This design was run with a modified .lib file in place of the original IHP SG13G2 PDK's. Gate delays, capacitances and power were changed (see the excerpt below), so these are not the results of the original IHP SG13G2. The PDK's .lef, .gds and wire RC files are unchanged.

## src/rtl/vga_game_pkg.sv

```systemverilog
// Shared definitions for the VGA move-block game.
//   H_ACTIVE/V_ACTIVE : visible raster size (800x600)
//   CMD_*             : bit positions inside a direction command
//   cmd_t             : 4-bit direction command {up, down, left, right}
//   sched_state_t     : move scheduler FSM encoding
//   step_clamp()      : one-axis move by a step, clamped to [0, lim]
package vga_game_pkg;

    localparam int H_ACTIVE = 800;
    localparam int V_ACTIVE = 600;

    localparam int CMD_UP = 3;
    localparam int CMD_DN = 2;
    localparam int CMD_LF = 1;
    localparam int CMD_RT = 0;

    typedef logic [3:0] cmd_t;

    typedef enum logic {
        ST_IDLE = 1'b0,
        ST_CALC = 1'b1
    } sched_state_t;

    // Signed 11-bit intermediate so that a decrement below zero is seen as
    // negative instead of wrapping to a large unsigned value.
    function automatic logic [9:0] step_clamp(
        input logic [9:0]  pos,
        input logic        dec,
        input logic        inc,
        input logic [10:0] step,
        input logic [10:0] lim
    );
        logic signed [10:0] p;
        logic signed [10:0] r;
        p = $signed({1'b0, pos});
        r = p;
        if (dec) begin
            r = p - $signed(step);
            if (r < 11'sd0) begin
                r = 11'sd0;
            end
        end else if (inc) begin
            r = p + $signed(step);
            if (r > $signed(lim)) begin
                r = $signed(lim);
            end
        end
        return r[9:0];
    endfunction

endpackage

```

## src/rtl/move_cmd_scheduler_cmd_fifo.sv

```systemverilog
// cmd_fifo: small synchronous FIFO (power-of-2 depth, at least 2).
//   clk, rst_n : clock, async active-low reset (empties the queue)
//   push_i     : write wdata_i; accepted when not full, or when full with a
//                pop in the same cycle
//   pop_i      : drop the head entry; ignored when empty
//   rdata_o    : head entry (valid while !empty_o)
//   full_o     : level_o == DEPTH
//   empty_o    : level_o == 0
//   level_o    : exact occupancy 0..DEPTH
module cmd_fifo #(
    parameter int WIDTH = 4,
    parameter int DEPTH = 4,
    localparam int AW   = $clog2(DEPTH),
    localparam int LW   = $clog2(DEPTH + 1)
) (
    input  logic             clk,
    input  logic             rst_n,
    input  logic             push_i,
    input  logic [WIDTH-1:0] wdata_i,
    input  logic             pop_i,
    output logic [WIDTH-1:0] rdata_o,
    output logic             full_o,
    output logic             empty_o,
    output logic [LW-1:0]    level_o
);

    logic [WIDTH-1:0] mem_q [DEPTH];
    logic [AW-1:0]    wr_ptr_q;
    logic [AW-1:0]    rd_ptr_q;
    logic [LW-1:0]    level_q;
    logic             do_push;
    logic             do_pop;

    assign full_o  = (level_q == LW'(DEPTH));
    assign empty_o = (level_q == '0);
    assign level_o = level_q;
    assign rdata_o = mem_q[rd_ptr_q];

    assign do_pop  = pop_i && !empty_o;
    // A pop frees the slot the push needs, so full+pop still accepts.
    assign do_push = push_i && (!full_o || do_pop);

    always_ff @(posedge clk or negedge rst_n) begin
        if (!rst_n) begin
            wr_ptr_q <= '0;
            rd_ptr_q <= '0;
            level_q  <= '0;
        end else begin
            if (do_push) begin
                wr_ptr_q <= wr_ptr_q + 1'b1;
            end
            if (do_pop) begin
                rd_ptr_q <= rd_ptr_q + 1'b1;
            end
            case ({do_push, do_pop})
                2'b10:   level_q <= level_q + 1'b1;
                2'b01:   level_q <= level_q - 1'b1;
                default: level_q <= level_q;
            endcase
        end
    end

    always_ff @(posedge clk) begin
        if (do_push) begin
            mem_q[wr_ptr_q] <= wdata_i;
        end
    end

endmodule

```

## src/rtl/move_cmd_scheduler.sv

```systemverilog
// move_cmd_scheduler: queues debounced key pulses as direction commands and
// applies at most one per video frame, at vertical-sync start, with clamping
// to the screen edges, so the drawn block never moves mid-frame.
//   clk, rst_n       : system clock, async active-low reset
//   key_up/down/left/right : one-cycle key pulses
//   vga_vs           : vertical sync level from the pixel domain (async)
//   block_x, block_y : block top-left position
//   pos_valid        : one-cycle pulse when block_x/block_y are updated
//   cmd_drop         : one-cycle pulse when a command was lost (queue full)
//   fifo_level       : queue occupancy
//
// state   | meaning
// --------+-----------------------------------------------------------
// ST_IDLE | waiting for frame start; pops one queued command if present
// ST_CALC | registers the clamped new position, pulses pos_valid
module move_cmd_scheduler
    import vga_game_pkg::*;
#(
    parameter int   BLK_W      = 40,
    parameter int   BLK_H      = 40,
    parameter int   STEP       = 20,
    parameter int   X0         = 380,
    parameter int   Y0         = 280,
    parameter int   FIFO_DEPTH = 4,
    parameter logic VS_ACT     = 1'b1,
    localparam int  LVL_W      = $clog2(FIFO_DEPTH + 1)
) (
    input  logic             clk,
    input  logic             rst_n,
    input  logic             key_up,
    input  logic             key_down,
    input  logic             key_left,
    input  logic             key_right,
    input  logic             vga_vs,
    output logic [9:0]       block_x,
    output logic [9:0]       block_y,
    output logic             pos_valid,
    output logic             cmd_drop,
    output logic [LVL_W-1:0] fifo_level
);

    logic         vs_s1_q;
    logic         vs_s2_q;
    logic         vs_prev_q;
    logic         frame_start;

    cmd_t         cmd_d;
    logic         has_cmd;
    logic         pop;
    logic         drop_d;
    logic         cmd_drop_q;

    cmd_t         fifo_head;
    logic         fifo_full;
    logic         fifo_empty;
    logic [LVL_W-1:0] fifo_lvl;

    sched_state_t state_q;
    cmd_t         cmd_r_q;
    logic [9:0]   x_q;
    logic [9:0]   y_q;
    logic [9:0]   x_d;
    logic [9:0]   y_d;
    logic         pos_valid_q;

    // vga_vs is asynchronous: two flops for metastability, a third to find
    // the inactive->active transition.
    always_ff @(posedge clk or negedge rst_n) begin
        if (!rst_n) begin
            vs_s1_q   <= 1'b0;
            vs_s2_q   <= 1'b0;
            vs_prev_q <= 1'b0;
        end else begin
            vs_s1_q   <= vga_vs;
            vs_s2_q   <= vs_s1_q;
            vs_prev_q <= vs_s2_q;
        end
    end

    assign frame_start = (vs_s2_q == VS_ACT) && (vs_prev_q != VS_ACT);

    // Opposite keys cancel; orthogonal keys combine into one diagonal move.
    always_comb begin
        cmd_d         = '0;
        cmd_d[CMD_UP] = key_up    & ~key_down;
        cmd_d[CMD_DN] = key_down  & ~key_up;
        cmd_d[CMD_LF] = key_left  & ~key_right;
        cmd_d[CMD_RT] = key_right & ~key_left;
    end

    assign has_cmd = |cmd_d;
    assign pop     = (state_q == ST_IDLE) && frame_start && !fifo_empty;
    assign drop_d  = has_cmd && fifo_full && !pop;

    cmd_fifo #(
        .WIDTH (4),
        .DEPTH (FIFO_DEPTH)
    ) u_cmd_fifo (
        .clk     (clk),
        .rst_n   (rst_n),
        .push_i  (has_cmd),
        .wdata_i (cmd_d),
        .pop_i   (pop),
        .rdata_o (fifo_head),
        .full_o  (fifo_full),
        .empty_o (fifo_empty),
        .level_o (fifo_lvl)
    );

    always_ff @(posedge clk or negedge rst_n) begin
        if (!rst_n) begin
            cmd_drop_q <= 1'b0;
        end else begin
            cmd_drop_q <= drop_d;
        end
    end

    assign x_d = step_clamp(x_q, cmd_r_q[CMD_LF], cmd_r_q[CMD_RT],
                            11'(STEP), 11'(H_ACTIVE - BLK_W));
    assign y_d = step_clamp(y_q, cmd_r_q[CMD_UP], cmd_r_q[CMD_DN],
                            11'(STEP), 11'(V_ACTIVE - BLK_H));

    always_ff @(posedge clk or negedge rst_n) begin
        if (!rst_n) begin
            state_q     <= ST_IDLE;
            cmd_r_q     <= '0;
            x_q         <= 10'(X0);
            y_q         <= 10'(Y0);
            pos_valid_q <= 1'b0;
        end else begin
            pos_valid_q <= 1'b0;
            case (state_q)
                ST_IDLE: begin
                    if (pop) begin
                        cmd_r_q <= fifo_head;
                        state_q <= ST_CALC;
                    end
                end
                ST_CALC: begin
                    // Pulses even when clamping leaves the position unchanged:
                    // the command was still consumed.
                    x_q         <= x_d;
                    y_q         <= y_d;
                    pos_valid_q <= 1'b1;
                    state_q     <= ST_IDLE;
                end
                default: state_q <= ST_IDLE;
            endcase
        end
    end

    assign block_x    = x_q;
    assign block_y    = y_q;
    assign pos_valid  = pos_valid_q;
    assign cmd_drop   = cmd_drop_q;
    assign fifo_level = fifo_lvl;

endmodule

```

## config.mk

```make
export PLATFORM = ihp-sg13g2
export DESIGN_NAME = move_cmd_scheduler
export DESIGN_NICKNAME = d
export VERILOG_FILES = /design/src/rtl/vga_game_pkg.sv /design/src/rtl/move_cmd_scheduler_cmd_fifo.sv /design/src/rtl/move_cmd_scheduler.sv
export SDC_FILE = /design/constraint.sdc
export NUM_CORES = 1
export LEC_CHECK = 0
export BUFFER_PORTS_ARGS = -buffer_cell sg13g2_buf_4
export CAP_MARGIN = 20
export CORE_UTILIZATION = 63
export DETAILED_ROUTE_END_ITERATION = 6
export LIB_FILES = /design/modified/sg13g2_stdcell_typ_1p20V_25C.lib
export MAX_ROUTING_LAYER = Metal4
export PLACE_DENSITY_LB_ADDON = 0.25
export SYNTH_ARGS = -nofsm -noshare
export SYNTH_HDL_FRONTEND = slang
export SYNTH_SLANG_ARGS = --single-unit
```

## constraint.sdc

```tcl
create_clock -name clk -period 3.7 [get_ports clk]
set_clock_uncertainty 0.15 [all_clocks]
set_input_delay 0.74 -clock clk [delete_from_list [all_inputs] [get_ports clk]]
set_output_delay 0.74 -clock clk [all_outputs]
set_load 0.01 [all_outputs]
```

## ihp-sg13g2_excerpts/config.mk

```make
# Some lines of ihp-sg13g2/config.mk
# A value set with ?= is a default, which the design's own settings replace.
export DONT_USE_CELLS += \
sg13g2_lgcp_1 \
sg13g2_sighold \
sg13g2_slgcp_1 \
sg13g2_dfrbp_2
export CORE_MARGIN ?= 17.5
export PLACE_DENSITY ?= 0.65
export MIN_ROUTING_LAYER    ?= Metal2
export MAX_ROUTING_LAYER    ?= Metal5
```

## ihp-sg13g2_excerpts/tech.lef

```lef
# Some lines of ihp-sg13g2/lef/sg13g2_tech.lef
LAYER Metal2
  TYPE ROUTING ;
  DIRECTION VERTICAL ;
  PITCH 0.48 ;
  WIDTH 0.20 ;
END Metal2
LAYER Metal3
  TYPE ROUTING ;
  DIRECTION HORIZONTAL ;
  PITCH 0.42 ;
  WIDTH 0.20 ;
END Metal3
LAYER Metal4
  TYPE ROUTING ;
  DIRECTION VERTICAL ;
  PITCH 0.48 ;
  WIDTH 0.20 ;
END Metal4
LAYER Metal5
  TYPE ROUTING ;
  DIRECTION HORIZONTAL ;
  PITCH 0.42 ;
  WIDTH 0.20 ;
END Metal5
# Some lines of ihp-sg13g2/lef/sg13g2_stdcell.lef
SITE CoreSite
  CLASS CORE ;
  SIZE 0.48 BY 3.78 ;
END CoreSite
```

## ihp-sg13g2_excerpts/setRC.tcl

```tcl
# Some lines of ihp-sg13g2/setRC.tcl
# kohm/um and pF/um, for estimates until the routed wires are extracted.
set_layer_rc -layer Metal2 -resistance 2.53519E-03 -capacitance 1.69121E-04
set_layer_rc -layer Metal3 -resistance 1.54329E-03 -capacitance 1.82832E-04
set_layer_rc -layer Metal4 -resistance 6.31424E-04 -capacitance 1.66454E-04
set_layer_rc -layer Metal5 -resistance 6.84051E-04 -capacitance 8.57431E-05
set_wire_rc -signal -resistance 2.07259E-03 -capacitance 1.73072E-04
set_wire_rc -clock -resistance 2.48603E-03 -capacitance 1.44812E-04
```

## ihp-sg13g2_excerpts/modified/cells.lib

```liberty
/* modified .lib (not the original values) */
/* An excerpt, not the whole library; the values are the modified ones that the flow read. Cells:
   for some kinds of gate, the type with the most total area after synthesis of the first run. Some
   cells of the worst setup path after layout of the first run are included. Some of that path's
   arcs have their delay table, with only the index points near the path's slews and loads. Of an
   arc's conditions, only those that set its delay on the path are kept. Further tables are
   examples, with their first few index points only. Everything else is left out. */
/* /design/modified/sg13g2_stdcell_typ_1p20V_25C.lib (modified) */
library (sg13g2_stdcell_typ_1p20V_25C) {
  delay_model : table_lookup;
  capacitive_load_unit (1,pf);
  leakage_power_unit : "1pW";
  time_unit : "1ns";
  voltage_unit : "1V";
  nom_voltage : 1.2;
  power_lut_template (POWER_7x7ds1) {
    variable_1 : input_transition_time;
    variable_2 : total_output_net_capacitance;
  }
  lu_table_template (TIMING_DELAY_7x7ds1) {
    variable_1 : input_net_transition;
    variable_2 : total_output_net_capacitance;
  }
  power_lut_template (passive_POWER_7x1ds1) {
    variable_1 : input_transition_time;
  }
  cell (sg13g2_a21oi_1) {
    area : 9.072;
    cell_leakage_power : 57.2385;
    pin (Y) {
      direction : "output";
      function : "!((A1*A2)+B1)";
      max_capacitance : 0.3;
    }
    pin (A1) {
      direction : "input";
      capacitance : 0.00253169;
      rise_capacitance : 0.00250817;
      fall_capacitance : 0.00255521;
    }
    pin (A2) {
      direction : "input";
      capacitance : 0.00256157;
      rise_capacitance : 0.00260049;
      fall_capacitance : 0.00252265;
    }
    pin (B1) {
      direction : "input";
      capacitance : 0.00241776;
      rise_capacitance : 0.00247699;
      fall_capacitance : 0.00235854;
    }
  }
  cell (sg13g2_a21oi_2) {
    area : 14.5152;
    pin (Y) {
      direction : "output";
      function : "!((A1*A2)+B1)";
      max_capacitance : 0.6;
      timing () {
        related_pin : "B1";
        timing_sense : negative_unate;
        timing_type : combinational;
        when : "(A1 * !A2)";
        cell_fall (TIMING_DELAY_7x7ds1) {
          index_1 ("0.174, 0.3294, 0.6408");
          index_2 ("0.001, 0.0468, 0.078");
          values ( \
            "0.0632383, 0.196065, 0.252256", \
            "0.079098, 0.261395, 0.333455", \
            "0.100306, 0.357364, 0.45584" \
          );
        }
      }
    }
    pin (A1) {
      direction : "input";
      capacitance : 0.00488295;
      rise_capacitance : 0.00483681;
      fall_capacitance : 0.00492909;
    }
    pin (A2) {
      direction : "input";
      capacitance : 0.00510744;
      rise_capacitance : 0.00518394;
      fall_capacitance : 0.00503093;
    }
    pin (B1) {
      direction : "input";
      capacitance : 0.00473769;
      rise_capacitance : 0.00485659;
      fall_capacitance : 0.00461879;
    }
  }
  cell (sg13g2_and2_1) {
    area : 9.072;
    cell_leakage_power : 64.6767;
    pin (X) {
      direction : "output";
      function : "(A*B)";
      max_capacitance : 0.3;
      timing () {
        related_pin : "A";
        timing_sense : positive_unate;
        timing_type : combinational;
        cell_rise (TIMING_DELAY_7x7ds1) {
          index_1 ("0.0186, 0.0966, 0.174");
          index_2 ("0.001, 0.0234");
          values ( \
            "0.10475, 0.21343", \
            "0.15561, 0.265827", \
            "0.188985, 0.300508" \
          );
        }
      }
    }
    pin (A) {
      direction : "input";
      capacitance : 0.00193235;
      rise_capacitance : 0.00193372;
      fall_capacitance : 0.00193096;
    }
    pin (B) {
      direction : "input";
      capacitance : 0.00192745;
      rise_capacitance : 0.00196802;
      fall_capacitance : 0.00188688;
    }
  }
  cell (sg13g2_buf_1) {
    area : 7.2576;
    cell_leakage_power : 73.9124;
    pin (X) {
      direction : "output";
      function : "A";
      max_capacitance : 0.3;
    }
    pin (A) {
      direction : "input";
      capacitance : 0.00178808;
      rise_capacitance : 0.00181126;
      fall_capacitance : 0.0017649;
    }
  }
  cell (sg13g2_buf_4) {
    area : 14.5152;
    pin (X) {
      direction : "output";
      function : "A";
      max_capacitance : 1.2;
      timing () {
        related_pin : "A";
        timing_sense : positive_unate;
        timing_type : combinational;
        cell_fall (TIMING_DELAY_7x7ds1) {
          index_1 ("0.0186, 0.0966");
          index_2 ("0.001, 0.0936");
          values ( \
            "0.0961647, 0.195035", \
            "0.153761, 0.254185" \
          );
        }
      }
    }
    pin (A) {
      direction : "input";
      capacitance : 0.0029247;
      rise_capacitance : 0.00304877;
      fall_capacitance : 0.00280064;
    }
  }
  cell (sg13g2_dfrbpq_1) {
    area : 48.9888;
    cell_leakage_power : 321.625;
    pin (Q) {
      direction : "output";
      function : "IQ";
      max_capacitance : 0.3;
      timing () {
        related_pin : "CLK";
        timing_sense : non_unate;
        timing_type : rising_edge;
        cell_rise (TIMING_DELAY_7x7ds1) {
          index_1 ("0.0186, 0.0966");
          index_2 ("0.001, 0.0234");
          values ( \
            "0.19539, 0.276945", \
            "0.242354, 0.324627" \
          );
        }
      }
    }
    pin (CLK) {
      direction : "input";
      capacitance : 0.00207726;
      rise_capacitance : 0.00222701;
      fall_capacitance : 0.00190255;
      internal_power () {
        rise_power (passive_POWER_7x1ds1) {
          index_1 ("0.0186, 0.0966");
          values ( \
            "0.00972118, 0.00938124" \
          );
        }
      }
    }
    pin (D) {
      direction : "input";
      capacitance : 0.00106471;
      rise_capacitance : 0.00105715;
      fall_capacitance : 0.00107229;
    }
    pin (RESET_B) {
      direction : "input";
      capacitance : 0.00381499;
      rise_capacitance : 0.00382244;
      fall_capacitance : 0.00380879;
    }
    ff (IQ,IQN) {
      clear : "RESET_B'";
      clocked_on : "CLK";
      next_state : "D";
    }
  }
  cell (sg13g2_inv_1) {
    area : 5.4432;
    cell_leakage_power : 32.7617;
    pin (Y) {
      direction : "output";
      function : "!(A)";
      max_capacitance : 0.3;
      timing () {
        related_pin : "A";
        timing_sense : negative_unate;
        timing_type : combinational;
        cell_rise (TIMING_DELAY_7x7ds1) {
          index_1 ("0.0186, 0.0966, 0.174");
          index_2 ("0.001, 0.0234, 0.039");
          values ( \
            "0.0176856, 0.0730113, 0.110198", \
            "0.0342567, 0.109546, 0.148214", \
            "0.042535, 0.138486, 0.181664" \
          );
        }
      }
    }
    pin (A) {
      direction : "input";
      capacitance : 0.00220794;
      rise_capacitance : 0.00224778;
      fall_capacitance : 0.0021681;
    }
  }
  cell (sg13g2_mux2_1) {
    area : 18.144;
    cell_leakage_power : 120.706;
    pin (X) {
      direction : "output";
      function : "(!S*A0)+(S*A1)";
      max_capacitance : 0.3;
      timing () {
        related_pin : "S";
        timing_sense : negative_unate;
        timing_type : combinational;
        when : "(A0 * !A1)";
        cell_fall (TIMING_DELAY_7x7ds1) {
          index_1 ("0.0966, 0.174, 0.3294");
          index_2 ("0.001, 0.0234, 0.039");
          values ( \
            "0.192631, 0.266557, 0.307156", \
            "0.216458, 0.290251, 0.331017", \
            "0.250636, 0.324535, 0.365188" \
          );
        }
      }
      internal_power () {
        related_pin : "S";
        rise_power (POWER_7x7ds1) {
          index_1 ("0.0186, 0.0966");
          index_2 ("0.001, 0.0234");
          values ( \
            "0.00807833, 0.00841706", \
            "0.00799703, 0.00831859" \
          );
        }
      }
    }
    pin (A0) {
      direction : "input";
      capacitance : 0.00208541;
      rise_capacitance : 0.00211726;
      fall_capacitance : 0.00205356;
    }
    pin (A1) {
      direction : "input";
      capacitance : 0.00216346;
      rise_capacitance : 0.00219518;
      fall_capacitance : 0.00213174;
    }
    pin (S) {
      direction : "input";
      capacitance : 0.00378773;
      rise_capacitance : 0.00382244;
      fall_capacitance : 0.00375302;
    }
  }
  cell (sg13g2_nand2_1) {
    area : 7.2576;
    cell_leakage_power : 30.8733;
    pin (Y) {
      direction : "output";
      function : "!(A*B)";
      max_capacitance : 0.3;
    }
    pin (A) {
      direction : "input";
      capacitance : 0.0024819;
      rise_capacitance : 0.00251777;
      fall_capacitance : 0.00244603;
    }
    pin (B) {
      direction : "input";
      capacitance : 0.00256118;
      rise_capacitance : 0.00266259;
      fall_capacitance : 0.00245977;
    }
  }
  cell (sg13g2_nand2_2) {
    area : 10.8864;
    pin (Y) {
      direction : "output";
      function : "!(A*B)";
      max_capacitance : 0.6;
      timing () {
        related_pin : "B";
        timing_sense : negative_unate;
        timing_type : combinational;
        cell_rise (TIMING_DELAY_7x7ds1) {
          index_1 ("0.174, 0.3294");
          index_2 ("0.001, 0.0468");
          values ( \
            "0.0532435, 0.1462", \
            "0.0675643, 0.19341" \
          );
        }
      }
    }
    pin (A) {
      direction : "input";
      capacitance : 0.00480879;
      rise_capacitance : 0.00488843;
      fall_capacitance : 0.00472917;
    }
    pin (B) {
      direction : "input";
      capacitance : 0.00491329;
      rise_capacitance : 0.00511899;
      fall_capacitance : 0.0047076;
    }
  }
  cell (sg13g2_nor2_1) {
    area : 7.2576;
    cell_leakage_power : 33.9986;
    pin (Y) {
      direction : "output";
      function : "!(A+B)";
      max_capacitance : 0.3;
    }
    pin (A) {
      direction : "input";
      capacitance : 0.00301027;
      rise_capacitance : 0.00298206;
      fall_capacitance : 0.00303849;
    }
    pin (B) {
      direction : "input";
      capacitance : 0.00288987;
      rise_capacitance : 0.00296284;
      fall_capacitance : 0.00281689;
    }
  }
  cell (sg13g2_nor4_2) {
    area : 21.7728;
    pin (Y) {
      direction : "output";
      function : "!(A+B+C+D)";
      max_capacitance : 0.6;
      timing () {
        related_pin : "A";
        timing_sense : negative_unate;
        timing_type : combinational;
        cell_rise (TIMING_DELAY_7x7ds1) {
          index_1 ("0.0186, 0.0966");
          index_2 ("0.001, 0.0468, 0.078");
          values ( \
            "0.161246, 0.559865, 0.827216", \
            "0.198157, 0.597574, 0.865885" \
          );
        }
      }
    }
    pin (A) {
      direction : "input";
      capacitance : 0.00570129;
      rise_capacitance : 0.00563543;
      fall_capacitance : 0.00576715;
    }
    pin (B) {
      direction : "input";
      capacitance : 0.00565999;
      rise_capacitance : 0.00564281;
      fall_capacitance : 0.00567715;
    }
    pin (C) {
      direction : "input";
      capacitance : 0.00561534;
      rise_capacitance : 0.00564315;
      fall_capacitance : 0.00558753;
    }
    pin (D) {
      direction : "input";
      capacitance : 0.00547863;
      rise_capacitance : 0.00566149;
      fall_capacitance : 0.00529577;
    }
  }
  cell (sg13g2_o21ai_1) {
    area : 9.072;
    cell_leakage_power : 45.5904;
    pin (Y) {
      direction : "output";
      function : "!((A1+A2)*B1)";
      max_capacitance : 0.3;
      timing () {
        related_pin : "A1";
        timing_sense : negative_unate;
        timing_type : combinational;
        cell_rise (TIMING_DELAY_7x7ds1) {
          index_1 ("0.0186, 0.0966");
          index_2 ("0.001, 0.0234, 0.039");
          values ( \
            "0.0574837, 0.192319, 0.284646", \
            "0.0819995, 0.220188, 0.312758" \
          );
        }
      }
      internal_power () {
        related_pin : "B1";
        rise_power (POWER_7x7ds1) {
          index_1 ("0.0186, 0.0966");
          index_2 ("0.001, 0.0234, 0.039");
          values ( \
            "0.00257195, 0.00335189, 0.00334031", \
            "0.00233903, 0.00299344, 0.00305262" \
          );
        }
      }
    }
    pin (A1) {
      direction : "input";
      capacitance : 0.0032704;
      rise_capacitance : 0.00336025;
      fall_capacitance : 0.00318055;
    }
    pin (A2) {
      direction : "input";
      capacitance : 0.00324038;
      rise_capacitance : 0.00342171;
      fall_capacitance : 0.00305905;
    }
    pin (B1) {
      direction : "input";
      capacitance : 0.00311334;
      rise_capacitance : 0.00320063;
      fall_capacitance : 0.00302605;
    }
  }
  cell (sg13g2_or2_1) {
    area : 9.072;
    cell_leakage_power : 80.4265;
    pin (X) {
      direction : "output";
      function : "(A+B)";
      max_capacitance : 0.3;
      timing () {
        related_pin : "B";
        timing_sense : positive_unate;
        timing_type : combinational;
        cell_rise (TIMING_DELAY_7x7ds1) {
          index_1 ("0.0186, 0.0966, 0.174");
          index_2 ("0.0234, 0.039");
          values ( \
            "0.126063, 0.172421", \
            "0.163375, 0.20989", \
            "0.187205, 0.233547" \
          );
        }
      }
    }
    pin (A) {
      direction : "input";
      capacitance : 0.00214781;
      rise_capacitance : 0.00213959;
      fall_capacitance : 0.00215603;
    }
    pin (B) {
      direction : "input";
      capacitance : 0.00199849;
      rise_capacitance : 0.0020436;
      fall_capacitance : 0.00195338;
    }
  }
  cell (sg13g2_tiehi) {
    area : 7.2576;
    cell_leakage_power : 45.2916;
    pin (L_HI) {
      direction : "output";
      function : "1";
    }
  }
  cell (sg13g2_xnor2_1) {
    area : 14.5152;
    cell_leakage_power : 91.5405;
    pin (Y) {
      direction : "output";
      function : "!(A^B)";
      max_capacitance : 0.3;
      timing () {
        related_pin : "A";
        timing_sense : non_unate;
        timing_type : combinational;
        cell_rise (TIMING_DELAY_7x7ds1) {
          index_1 ("0.0186, 0.0966");
          index_2 ("0.001, 0.0234");
          values ( \
            "0.0777864, 0.266573", \
            "0.117171, 0.312574" \
          );
        }
      }
    }
    pin (A) {
      direction : "input";
      capacitance : 0.00562179;
      rise_capacitance : 0.00565498;
      fall_capacitance : 0.0055886;
    }
    pin (B) {
      direction : "input";
      capacitance : 0.00508831;
      rise_capacitance : 0.00510961;
      fall_capacitance : 0.00506701;
    }
  }
}
```

Results with the modified .lib:
# Yosys cells after proc, flatten, opt, wreduce, memory -nomap -nowiden
# Memories as Yosys holds them, arrays and structs flattened. A register that Yosys moved wholly into a read port is not among the register bits.
# Index checks and enable logic that the tools add are counted.
totals:
  input_bits: 7
  mem_bits_rw: 16
  memories: 1
  register_bits: 33
classes:
  add_sub_neg: 8
  eq_ne: 3
  magnitude_cmp: 4
  n_reduce_logical: 20
  bitwise_logic: 10
  muxes: 14
mem_list:
  columns: ["name", "depth", "word_bits", "read_ports", "rd_clocked_by_memory_dff", "write_ports", "line", "text"]
  rows:
  - ["u_cmd_fifo.mem_q", 4, 4, 1, 1, 1, "move_cmd_scheduler_cmd_fifo.sv:27", "logic [WIDTH-1:0] mem_q [DEPTH];"]
op_table:
  columns: ["cell", "n"]
  rows:
  - ["$mux 10", 8]
  - ["$add 10x5->11 const B", 2]
  - ["$gt 11x11->1 const B", 2]
  - ["$lt 11x1->1 const B", 2]
  - ["$sub 10x5->11 const B", 2]
  - ["$logic_and 1x1->1", 7]
  - ["$not 1->1", 6]
  - ["$pmux 3 s2", 1]
  - ["$reduce_and 2->1", 3]
  - ["$reduce_bool 2->1", 3]
  - ["$add 2x1->2 const B", 2]
  - ["$and 1x1->1", 4]
  - ["$logic_not 1->1", 4]
  - ["$mux 1", 4]
  - ["$reduce_or 4->1", 1]
  - ["$add 3x1->3 const B", 1]
  - ["$eq 3x3->1 const B", 1]
  - ["$logic_not 3->1", 1]
  - ["$sub 3x1->3 const B", 1]
  - ["$eq 2x1->1 const B", 1]
  - ["$eq 2x2->1 const B", 1]
  - ["$pmux 1 s2", 1]
  - ["$logic_or 1x1->1", 1]

# Logic depth before layout (Yosys ltp)
# Gate-level depths: netlist of the first run.
logic_depth:
  depth_word: 9
  ltp_mapped: 7
  mapped_depth_nobuf: 6

# Cells and area by module
# From an unflattened synthesis of the first run, not the netlist that was laid out.
hier_totals:
  hier_cells: 329
  hier_area_um2: 5399.4
modules_own_cells:
  columns: ["mod", "cells_per_inst", "seq_area_each_um2", "area_per_inst_um2", "instances"]
  rows:
  - ["move_cmd_scheduler", 240, 1273.7, 3361.9, 1]
  - ["cmd_fifo", 89, 1126.7, 2037.5, 1]

# Worst setup path before layout of the first run
# Ideal clock, no wire load.
synth_path:
  path_type: "in2reg"
  from: "input key_up"
  to: "memory u_cmd_fifo.mem_q[1][3]"
  t_arrival_ps: 1737
  setup_ps: 154
  slack_ps: 1659
  n_path_buf: 1
  required_ps: 3396
  stages: 7
  path_cell_list: "nor2b_2 > nor4_2 > a21oi_2 > nand2_2 > or2_1 > buf_8 > mux2_1"
synth_via:
  elab_chain_len: 6
synth_lines:
  columns: ["item", "line", "text"]
  rows:
  - ["start, declared", "move_cmd_scheduler.sv:30", "input logic key_up,"]
  - ["$not 1->1", "move_cmd_scheduler.sv:86", "cmd_d[CMD_DN] = key_down & ~key_up;"]
  - ["$and 1x1->1", "move_cmd_scheduler.sv:86", null]
  - ["$reduce_or 4->1", "move_cmd_scheduler.sv:91", "assign has_cmd = |cmd_d;"]
  - ["$logic_and 1x1->1", "move_cmd_scheduler_cmd_fifo.sv:41", "assign do_push = push_i && (!full_o || do_pop);"]
  - ["$mux 1", "move_cmd_scheduler_cmd_fifo.sv:64", "if (do_push) begin"]
  - ["$mux 1 (implied by the code)", "move_cmd_scheduler_cmd_fifo.sv:65", "mem_q[wr_ptr_q] <= wdata_i;"]
  - ["end, declared", "move_cmd_scheduler_cmd_fifo.sv:27", null]
# Several ways; a longest one is shown, not always the timed one.

# Final worst setup path of the first run
layout_path:
  from: "input key_up"
  to: "memory u_cmd_fifo.mem_q[1][0]"
layout_via:
  elab_chain_len: 6
layout_lines:
  columns: ["item", "line"]
  rows:
  - ["$not 1->1", "move_cmd_scheduler.sv:86"]
  - ["$and 1x1->1", "move_cmd_scheduler.sv:86"]
  - ["$reduce_or 4->1 (*)", "move_cmd_scheduler.sv:91"]
  - ["$logic_and 1x1->1 (*)", "move_cmd_scheduler_cmd_fifo.sv:41"]
  - ["$mux 1 (*)", "move_cmd_scheduler_cmd_fifo.sv:64"]
  - ["$mux 1 (implied by the code) (*)", "move_cmd_scheduler_cmd_fifo.sv:65"]
# Every way passes the cells marked *; elsewhere a longest branch is shown, timed or not.

# Cells and area after synthesis of the first run, for the excerpt's cell types
synth_cells_by_type:
  columns: ["cell_type", "n", "area_um2"]
  rows:
  - ["dfrbpq_1", 49, 2400.5]
  - ["o21ai_1", 34, 308.4]
  - ["mux2_1", 16, 290.3]
  - ["nand2_1", 24, 174.2]
  - ["a21oi_1", 19, 172.4]
  - ["nor2_1", 23, 166.9]
  - ["xnor2_1", 6, 87.1]
  - ["inv_1", 15, 81.6]
  - ["buf_1", 11, 79.8]
  - ["and2_1", 6, 54.4]
  - ["a21oi_2", 3, 43.5]
  - ["or2_1", 4, 36.3]
  - ["nor4_2", 1, 21.8]
  - ["nand2_2", 1, 10.9]
  - ["tiehi", 1, 7.3]
  - ["types not in the excerpt (24)", 98, 1231.8]
  - ["all cells", 311, 5167.2]

# Worst setup path after layout of the first run, arc by arc
# Loads are pin plus wire capacitance. Wire resistance can move a delay away from a plain table lookup.
layout_path_start:
  path_type: "in2reg"
  port_arrival_ns: 0.7400
layout_path_arcs:
  columns: ["cell_type", "arc", "edge_in_out", "wire_delay_in_ns", "input_transition_ns", "output_load_pF", "cell_delay_ns"]
  rows:
  - ["buf_4", "A -> X", "fall -> fall", 0.0001, 0.0002, 0.0108, 0.0930]
  - ["nor2b_2", "B_N -> Y", "fall -> fall", 0.0001, 0.0347, 0.0219, 0.1521]
  - ["nor4_2", "A -> Y", "fall -> rise", 0.0002, 0.0722, 0.0277, 0.4188]
  - ["a21oi_2", "B1 -> Y", "rise -> fall", 0.0007, 0.4086, 0.0291, 0.2079]
  - ["nand2_2", "B -> Y", "fall -> rise", 0.0001, 0.1750, 0.0107, 0.0730]
  - ["or2_1", "B -> X", "rise -> rise", 0.0001, 0.0529, 0.0237, 0.1433]
  - ["mux2_1", "S -> X", "rise -> fall", 0.0002, 0.1099, 0.0038, 0.2061]
layout_capture:
  t_arrival_ns: 2.0356
  required_ns: 3.7703
  slack_ns: 1.7347

Results with the modified .lib:
==> flow_summary.yaml, run 1 <==
outcome:
  outcome: "finished, final reports clean"
power:
  p_comb_frac: 0.374
  power_switching_share: 0.2836
  internal_power_mw: 1.399
  powerDensity_nw_per_um2: 337.6
  seqPwrFrac: 0.511
  vdd.ir_drop.worst_mv: 3.764
  switchingPower_mw: 0.5536
  finalPower_mw: 1.952
  p_clk_frac: 0.115
  leakagePower_nw: 109.8
route:
  ant_nets: 0
  vias: 2256
  drt_wl_total_microns: 8232
  vias_per_cell: 6.114
  wl_per_cell_microns: 22.31
  drt_iter0_markers: 173
  dr.pass1.iters: 4
  remaining_drc_errors: 0
place:
  dp_hpwl_microns: 6349
  place.gp.congestion: 0.5967
  port_buffers: 27
  place_area_sq_um: 5614
die:
  num_tap_cells: 0
  start_util: 0.6586
  row_count: 23
  die_w_microns: 125.6
  fp.dieH_microns: 125.6
  die_area_sq_um: 15770
  coreArea_sq_um: 7845
  ios: 32
cts:
  cts-resized-gates: 0
  clock_latency_ns: 0.36
  clk_path_buf_depth: 2
  cts_num_sinks: 49
  cts_root_buffer: "buf_4"
  cts_tree: "built"
  cts_hold_buf: 0
  htree_levels: 3
  clk_pin_slew_ns: 0.07
  cts_buffers: 9
  cts_setup_buffers: 0
yosys:
  ys_seq_elements: 49
  syn_area_sq_um: 5167
  synth-main-ff-cell: "dfrbpq_1"
  synth-xor-area-share: 0.02247
  seq_area_frac_synth: 0.4646
  synth_cell_types: 39
  synth_comb_area_leader: "simple AND/OR/NAND/NOR gates"
  synth_top_cell_by_area: "dfrbpq_1"
  synth_simple_gate_area_frac: 0.2247
  ys_top_cells_by_area: "dfrbpq_1 (46%), o21ai_1 (6.0%), mux2_1 (5.6%)"
  synth_compound_area_frac: 0.1327
  netlist_instances: 311
  synthTopCellsByCount: "dfrbpq_1 (49), o21ai_1 (34), nand2_1 (24)"
  yosys_warnings: 1
  muxShareOfSynthArea: 0.1011
  yosysTopAreaCellShare: 0.4646
  yosysMostFrequentCell: "dfrbpq_1"
  avgSynthCellArea_sq_um: 16.62
finish:
  layout.nets: 371
  diodes: 0
  areaGrowthSynthToFinish_pct: 11.90
  layout-drive-gt1-share: 0.1545
  final_util: 0.7370
  final_cell_area_sq_um: 5782
worst_hold_path:
  min_path_type: "reg -> reg"
flow_run:
  cap_violations: 0
sta:
  worst_pin_slew_ns: 0.4086
  min_period_ns: 1.965
  finalSetupViolCount: 0
  final_hold_viol_count: 0
  drv_fanout: 0
  fmax_mhz: 508.8
  holdWs_ns: 0.1029
  finalCritPeriodShare: 0.5312
  finalMaxSlewViolations: 0
  rsz0062_at_grt: "no"
  slew_headroom: 0.8370
  setup_tns_ns: 0
setup_path:
  start_kind: "primary input"
  path_class: "in -> reg"
  path_max_fanout: 6
  reg2reg_slack_ns: 1.85
  arrival_ns: 2.04
  critPathRequiredTime_ns: 3.77
  critPathCaptureType: "register"
global_route:
  grt.overflow.total: 0
  grt_pass1_wl_microns: 13670
  antenna_found_initial: 0
  globalRouteTotalUtil: 0.1047
  grt_max_degree: 9
  grt_pass1_vias: 2256
-- final timing paths --
check,end,cells after the start,startpoint
setup / recovery,u_cmd_fifo.mem_q[1][0],7,key_up
hold / removal,vs_s2_q,0,vs_s1_q
setup reg to reg,block_y[3],7,block_y[5]
hold reg to reg,vs_s2_q,0,vs_s1_q
max in group asynchronous,block_x[3],3,rst_n
min in group asynchronous,cmd_r_q[0],1,rst_n
-- final cells by class --
cell class / instances / area [sq um]
multi-input combinational: 227 / 2486
clock buffer: 9 / 130.6
inverter: 16 / 88.91
fill: 362 / 2063
timing repair buffer: 41 / 493.5
sequential: 49 / 2400
tie: 20 / 145.2
clock inverter: 7 / 38.10
-- metal layers --
layer,global-route usage,vias to the layer above,wire [microns]
Metal1,-,1208,-
Metal2,0.2031,968,4471
Metal3,0.1091,80,3388
Metal4,0.0003018,0,372
Metal5,-,-,0
-- cell families after synthesis --
group	Yosys count
buf+inv	33
compound gates	69
mux	24
xor+xnor	8
flops	49
simple gates	126
other cells	2
-- state kept, by name (all words and copies together) (netlist names), 2 cells and up --
| signal | flops |
|---|---|
| u_cmd_fifo.wr_ptr_q | 2 |
| block_y | 8 |
| u_cmd_fifo.rd_ptr_q | 2 |
| block_x | 8 |
| u_cmd_fifo.mem_q | 16 |
| cmd_r_q | 4 |
| u_cmd_fifo.level_o | 3 |
-- power by group through the flow --
stage | clock (mW) | sequential [mW] | combinational, mW
6_report | 0.225 | 0.998 | 0.729
3_3_place_gp | 0 | 1.00 | 0.706
5_1_grt | 0.257 | 1.02 | 0.802
2_1_floorplan | 0 | 0.954 | 0.561
4_1_cts | 0.232 | 0.999 | 0.731
3_5_place_dp | 0 | 1.01 | 0.727
-- layout by cell type (no fill, tap or decap), types with 5 or more instances in the layout --
| cell type | instances |
|---|---|
| and2_1 | 6 |
| inv_1 | 22 |
| nor2_1 | 23 |
| buf_4 | 36 |
| nor4_1 | 7 |
| nand3_1 | 9 |
| nand2_1 | 24 |
| nand2b_1 | 12 |
| a22oi_1 | 5 |
| xnor2_1 | 6 |
| nor2b_1 | 12 |
| dfrbpq_1 | 49 |
| o21ai_1 | 34 |
| tiehi | 16 |
| mux2_1 | 16 |
| nor3_1 | 9 |
| buf_1 | 14 |
| a21oi_1 | 19 |
| a21o_1 | 5 |
-- per-stage QoR --
stage | std cells | worst slack (ns)
finish | 369 | 1.735
global route | 369 | 1.640
CTS | 369 | 1.758
detailed placement | 353 | 1.366
global placement | 353 | 1.485
floorplan | 329 | 1.659
-- worst max-delay path, cell delays in order --
cell	delay (ns)
buf_4	0.09
nor2b_2	0.15
nor4_2	0.42
a21oi_2	0.21
nand2_2	0.07
or2_1	0.14
mux2_1	0.21
(Power assumes the default switching activity.)
==> inputs of run 2 (changes only) <==
--- a/config.mk
+++ b/config.mk
@@ -5,9 +5,10 @@
 export SDC_FILE = /design/constraint.sdc
 export NUM_CORES = 1
 export LEC_CHECK = 0
+export ABC_AREA = 1
 export BUFFER_PORTS_ARGS = -buffer_cell sg13g2_buf_4
 export CAP_MARGIN = 20
-export CORE_UTILIZATION = 63
+export CORE_UTILIZATION = 59
 export DETAILED_ROUTE_END_ITERATION = 6
 export LIB_FILES = /design/modified/sg13g2_stdcell_typ_1p20V_25C.lib
 export MAX_ROUTING_LAYER = Metal4
==> constraint.sdc (replaced) <==
create_clock -name clk -period 1.9 [get_ports clk]
set_clock_uncertainty 0.15 [all_clocks]
set_input_delay 0.38 -clock clk [delete_from_list [all_inputs] [get_ports clk]]
set_output_delay 0.38 -clock clk [all_outputs]
set_load 0.01 [all_outputs]
Results with the modified .lib:
==> run 2 against run 1 <==
Compared with the run above: sequential share of layout area is 0.62 points lower; synthesized cell count increased by 23%; synthesized area increased by 0.53%; die area grew 5.3%; first-iteration DRC count is 2.3% lower; register-to-register slack worse by 1.4 ns; hold slack lost 0.0051 ns; combinational power grew 130%; routed wire length increased by 3.9%; cell area rose by 1.5%; non-clock buffer count is 4 lower.
==> flow_summary.yaml, run 2 <==
yosys:
  ys_top_cells_by_area: "dfrbpq_1 (46%), nand2_1 (16%), o21ai_1 (7.5%)"
  yosysMostFrequentCell: "nand2_1"
  ys_seq_elements: 49
  synth-main-ff-cell: "dfrbpq_1"
  seq_area_frac_synth: 0.4621
  yosysTopAreaCellShare: 0.4621
  avgSynthCellArea_sq_um: 13.53
  synthTopCellsByCount: "nand2_1 (118), inv_1 (52), dfrbpq_1 (49)"
  syn_area_sq_um: 5195
  synth_top_cell_by_area: "dfrbpq_1"
  synth_cell_types: 21
  netlist_instances: 384
  yosys_warnings: 1
cts:
  clock_latency_ns: 0.36
  cts_root_buffer: "buf_4"
  cts_tree: "built"
  clk_path_buf_depth: 2
  cts_setup_buffers: 0
  cts-resized-gates: 0
  cts_hold_buf: 1
  htree_levels: 3
  clk_pin_slew_ns: 0.07
  cts_buffers: 9
  cts_num_sinks: 49
setup_path:
  r2r-start: "cmd_r_q[1]"
  path_buf_inv: 2
  crit_path_max_incr_delay_ns: 0.30
  critPathCaptureType: "output pin"
  reg2reg_slack_ns: 0.46
  worstPathCellList: "inv_1 -> buf_4"
  cp_slowest_cell: "dfrbpq_1"
  start_kind: "register"
  path_class: "reg -> out"
  rr_endpoint: "block_x[3]"
  arrival_ns: 0.95
  cp_top_family: "flip-flops"
  path_max_fanout: 5
  critPathRequiredTime_ns: 1.37
  reg2reg_depth: 8
finish:
  areaGrowthSynthToFinish_pct: 12.99
  regMostFlops: "u_cmd_fifo.mem_q"
  layout.nets: 448
  layout_commonest_cell: "nand2_1"
  largest_reg_flops: 16
  diodes: 0
  layout_common_cells: "nand2_1 (118), inv_1 (59), dfrbpq_1 (49)"
  layout-drive-gt1-share: 0.1592
power:
  powerDensity_nw_per_um2: 696.4
  leakagePower_nw: 130.1
  vdd.ir_drop.worst_mv: 8.468
sta:
  fmax_mhz: 676.1
  min_period_ns: 1.479
  worst_pin_slew_ns: 0.3971
  finalCritPeriodShare: 0.7785
  holdWs_ns: 0.09786
  rsz0062_at_grt: "no"
  setup_tns_ns: 0
  slew_headroom: 0.8416
  finalSetupViolCount: 0
  drv_fanout: 0
  finalMaxSlewViolations: 0
  final_hold_viol_count: 0
global_route:
  globalRouteTotalUtil: 0.1080
  grt_pass1_vias: 2492
  antenna_found_initial: 0
  grt.overflow.total: 0
  grt_max_degree: 9
  grt_pass1_wl_microns: 14530
die:
  die_w_microns: 128.8
  num_tap_cells: 0
  die_area_sq_um: 16600
  ios: 32
  coreArea_sq_um: 8448
  fp.dieH_microns: 128.8
  row_count: 24
  start_util: 0.6149
route:
  wl_per_cell_microns: 19.17
  ant_nets: 0
  dr.pass1.iters: 4
  drt_wl_total_microns: 8549
  drt_iter0_markers: 169
  vias_per_cell: 5.462
  remaining_drc_errors: 0
  vias: 2436
place:
  place.gp.congestion: 0.5818
  port_buffers: 27
  dp_hpwl_microns: 6585
worst_hold_path:
  min_path_type: "in -> reg"
  min_path_cells: 3
  worstHoldStart: "key_left"
  worstHoldEndpoint: "u_cmd_fifo.mem_q[1][1]"
flow_run:
  cap_violations: 0
outcome:
  outcome: "finished, final reports clean"
==> run 2: cell count changes after synthesis, moves of 7 or more <==
cell	previous run	this run
mux2_1	16	0
xnor2_1	6	14
nand3_1	9	33
nand2_2	1	18
nor4_1	7	0
nand2_1	24	118
nor2b_1	12	0
inv_2	1	10
o21ai_1	34	43
nor3_1	9	0
inv_1	15	52
a21oi_1	19	0
nor2_1	23	0
==> run 2: per-layer routing <==
metal / GRT usage / wire length [microns] / vias up
Metal1: - / - / 1317
Metal2: 0.2094 / 4878 / 1073
Metal3: 0.1116 / 3425 / 46
Metal4: 0.002011 / 245 / 0
Metal5: - / 0 / -
==> run 2: cell families after synthesis <==
| kind of cell | share of synthesized area |
|---|---|
| xor+xnor | 0.03912 |
| simple gates | 0.3175 |
| flops | 0.4621 |
| compound gates | 0.08488 |
| other cells | 0.002794 |
| buf+inv | 0.09361 |
==> run 2: where the power goes <==
part           total [mW]  switching, mW  internal [mW]
Sequential           1.98          0.236           1.74
Combinational        1.67          0.873          0.798
Clock               0.438          0.198          0.240
Total                4.09           1.31           2.78
==> run 2: worst max-delay path by stage <==
stage	endpoint	start	slack, ns	cells past startpoint
final	block_x[5]	block_x[5]	0.42	2
after global routing	block_x[3]	cmd_r_q[1]	0.33	8
after CTS	block_x[5]	block_x[5]	0.41	2
after detailed placement	u_cmd_fifo.mem_q[2][1]	key_left	0.34	7
after global placement	u_cmd_fifo.mem_q[2][3]	key_left	0.42	7
after floorplan	u_cmd_fifo.mem_q[2][0]	key_down	0.65	8
==> run 2: worst register-to-register path: cells and delay by family, from the launching register on <==
kind | cells | stage delay [ns]
and+or+nand+nor | 3 | 0.18
buffers and inverters | 3 | 0.31
DFF | 1 | 0.29
AOI/OAI and AO/OA | 2 | 0.38
==> run 2: per-stage QoR <==
| stage | instances | power (mW) | setup WS, ns | area (sq um) | utilization |
|---|---|---|---|---|---|
| 2_1_floorplan | 402 | 3.105 | 0.6463 | 5325 | - |
| 3_3_place_gp | 429 | 3.597 | 0.4227 | 5685 | 0.6729 |
| 3_5_place_dp | 429 | 3.667 | 0.3429 | 5685 | 0.6729 |
| 4_1_cts | 446 | 4.104 | 0.4086 | 5870 | 0.6948 |
| 5_1_grt | 446 | 4.409 | 0.3332 | 5870 | 0.6948 |
| 6_report | 446 | 4.088 | 0.4208 | 5870 | 0.6948 |
==> run 2: final cells by class <==
class                   instances  area, sq um
flip-flops and latches         49         2400
inverters                      65        388.3
clock inverters                 7        38.10
tie cells                      20        145.2
repair buffers                 37        473.6
fillers                       436         2578
clock buffers                   9        130.6
multi-input cells             259         2293
==> inputs of run 3 (changes only) <==
--- a/config.mk
+++ b/config.mk
@@ -5,10 +5,10 @@
 export SDC_FILE = /design/constraint.sdc
 export NUM_CORES = 1
 export LEC_CHECK = 0
-export ABC_AREA = 1
+export ABC_AREA = 0
 export BUFFER_PORTS_ARGS = -buffer_cell sg13g2_buf_4
 export CAP_MARGIN = 20
-export CORE_UTILIZATION = 59
+export CORE_UTILIZATION = 53
 export DETAILED_ROUTE_END_ITERATION = 6
 export LIB_FILES = /design/modified/sg13g2_stdcell_typ_1p20V_25C.lib
 export MAX_ROUTING_LAYER = Metal4
==> constraint.sdc (replaced) <==
create_clock -name clk -period 1.3 [get_ports clk]
set_clock_uncertainty 0.15 [all_clocks]
set_input_delay 0.26 -clock clk [delete_from_list [all_inputs] [get_ports clk]]
set_output_delay 0.26 -clock clk [all_outputs]
set_load 0.01 [all_outputs]
Results with the modified .lib:
==> run 3 against run 2 <==
Compared with the run above: the flow now finishes with violations (negative setup slack); die area is 7.8% higher; combinational power is 140% higher; routed wire length is 32% higher; global-route usage up 0.70 points; clock power rose by 46%; highest routed layer unchanged.
==> flow_summary.yaml, run 3 (synthesis gave the netlist of run 1 again) <==
setup_path:
  path_max_fanout: 4
  critPathRequiredTime_ns: 1.37
  crit_path_max_incr_delay_ns: 0.28
  cp_slowest_cell: "dfrbpq_2"
  path_class: "reg -> reg"
  worstPathCellList: "buf_8 -> nor3_2 -> a21oi_2 -> nor2_2 -> buf_1 -> a221oi_1 -> inv_1"
  arrival_ns: 1.65
  start_kind: "register"
  critPathCaptureType: "register"
cts:
  htree_levels: 3
  clk_pin_slew_ns: 0.07
  cts_tree: "built"
  clk_path_buf_depth: 2
  cts_root_buffer: "buf_4"
  cts_buffers: 9
  cts_num_sinks: 49
  clock_latency_ns: 0.36
global_route:
  grt_pass1_vias: 2868
  globalRouteTotalUtil: 0.1150
  antenna_found_initial: 0
  grt.overflow.total: 0
  grt_pass1_wl_microns: 17040
  grt_max_degree: 9
sta:
  slew_headroom: 0.8905
  min_period_ns: 1.573
  worst_pin_slew_ns: 0.2746
  final_hold_viol_count: 0
  finalSetupViolCount: 43
  finalWorstSetupSlack_ns: -0.2732
  rsz0062_at_grt: "yes"
  finalCritPeriodShare: 1.210
  fmax_mhz: 635.7
  drv_fanout: 0
  setup_tns_ns: -3.951
  finalMaxSlewViolations: 0
  holdWs_ns: 0.04400
route:
  drt_wl_total_microns: 11320
  vias: 2856
  drt_iter0_markers: 203
  wl_per_cell_microns: 22.59
  remaining_drc_errors: 0
  vias_per_cell: 5.701
  ant_nets: 0
  dr.pass1.iters: 4
finish:
  diodes: 0
  layout.nets: 503
  areaGrowthSynthToFinish_pct: 48.45
  largest_reg_flops: 16
  regMostFlops: "u_cmd_fifo.mem_q"
  layout_commonest_cell: "buf_1"
  layout-drive-gt1-share: 0.3174
  stdcell_count: 501
  layout_common_cells: "buf_1 (107), buf_8 (44), o21ai_1 (34)"
power:
  seqPwrFrac: 0.381
  p_comb_frac: 0.532
  leakagePower_nw: 117.0
  vdd.ir_drop.worst_mv: 9.100
  internal_power_mw: 5.387
  power_switching_share: 0.2757
  powerDensity_nw_per_um2: 969.7
  p_clk_frac: 0.086
  switchingPower_mw: 2.051
  finalPower_mw: 7.439
worst_hold_path:
  min_path_type: "in -> async"
outcome:
  outcome: "finished with violations"
  violations: "negative setup slack"
die:
  num_tap_cells: 0
  row_count: 25
  start_util: 0.5557
  die_area_sq_um: 17890
  fp.dieH_microns: 133.7
  die_w_microns: 133.7
  coreArea_sq_um: 9299
  ios: 32
place:
  place.gp.congestion: 0.5841
  port_buffers: 27
  dp_cells: 440
  dp_hpwl_microns: 7366
  pre_cts_slack_ns: -0.3973
flow_run:
  cap_violations: 0
==> run 3: changes by cell type in the layout (fill, tap and decap cells not counted), sizes merged, moves of 13 or more <==
cell   change
nor2b     +16
nor3      +13
nand2    -111
nor2      +25
buf      +136
inv       -49
a21oi     +22
nand3     -24
mux2      +20
==> run 3: stage by stage <==
stage | utilization | instance area [sq um]
after floorplan | - | 5391
after global placement | 0.6802 | 6325
after detailed placement | 0.6802 | 6325
after CTS | 0.7721 | 7180
after global routing | 0.8250 | 7671
final | 0.8250 | 7671
==> run 3: area by class of cell <==
| cell class | instances | area (sq um) |
|---|---|---|
| Multi-Input combinational cell | 227 | 2682 |
| Fill cell | 333 | 1628 |
| Timing Repair Buffer | 173 | 2101 |
| Inverter | 16 | 137.9 |
| Tie cell | 20 | 145.2 |
| Clock inverter | 7 | 38.10 |
| Sequential cell | 49 | 2437 |
| Clock buffer | 9 | 130.6 |
==> run 3: final timing paths <==
kind / from / end / slack [ns] / cells after the start
worst max-delay path: block_y[8] / block_y[6] / -0.27 / 7
worst min-delay path: rst_n / vs_prev_q / 0.04 / 1
worst max register to register: block_y[8] / block_y[6] / -0.27 / 7
worst min register to register: vs_s1_q / vs_s2_q / 0.11 / 0
max in group asynchronous: rst_n / vs_s2_q / 0.58 / 2
min in group clk: vs_s1_q / vs_s2_q / 0.11 / 0
==> run 3: power by group through the flow <==
stage | combinational [mW] | sequential (mW) | clock (mW)
2_1_floorplan | 1.70 | 2.73 | 0
3_3_place_gp | 2.63 | 2.77 | 0
3_5_place_dp | 2.70 | 2.79 | 0
4_1_cts | 3.40 | 2.79 | 0.666
5_1_grt | 4.25 | 2.89 | 0.724
6_report | 3.96 | 2.84 | 0.641
==> run 3: worst max-delay path: cells and delay by family (launching register included) <==
kind            cells  cell delay, ns
compound gates      2            0.27
flops               1            0.28
simple gates        2            0.38
buf+inv             3            0.36
==> run 3: metal layers <==
| metal | vias up | global-route usage | wire [microns] |
|---|---|---|---|
| Metal1 | 1479 | - | - |
| Metal2 | 1261 | 0.2265 | 6411 |
| Metal3 | 116 | 0.1161 | 4250 |
| Metal4 | 0 | 0.002102 | 656 |
| Metal5 | - | - | 0 |
==> run 3: repair_timing <==
action                                  CTS  global route
pin swaps                                32            22
endpoints found under the hold margin     1             0
endpoints found under the setup margin   62            63
hold buffers                              1             0
resized for setup                        82            53
setup buffers                            28            19
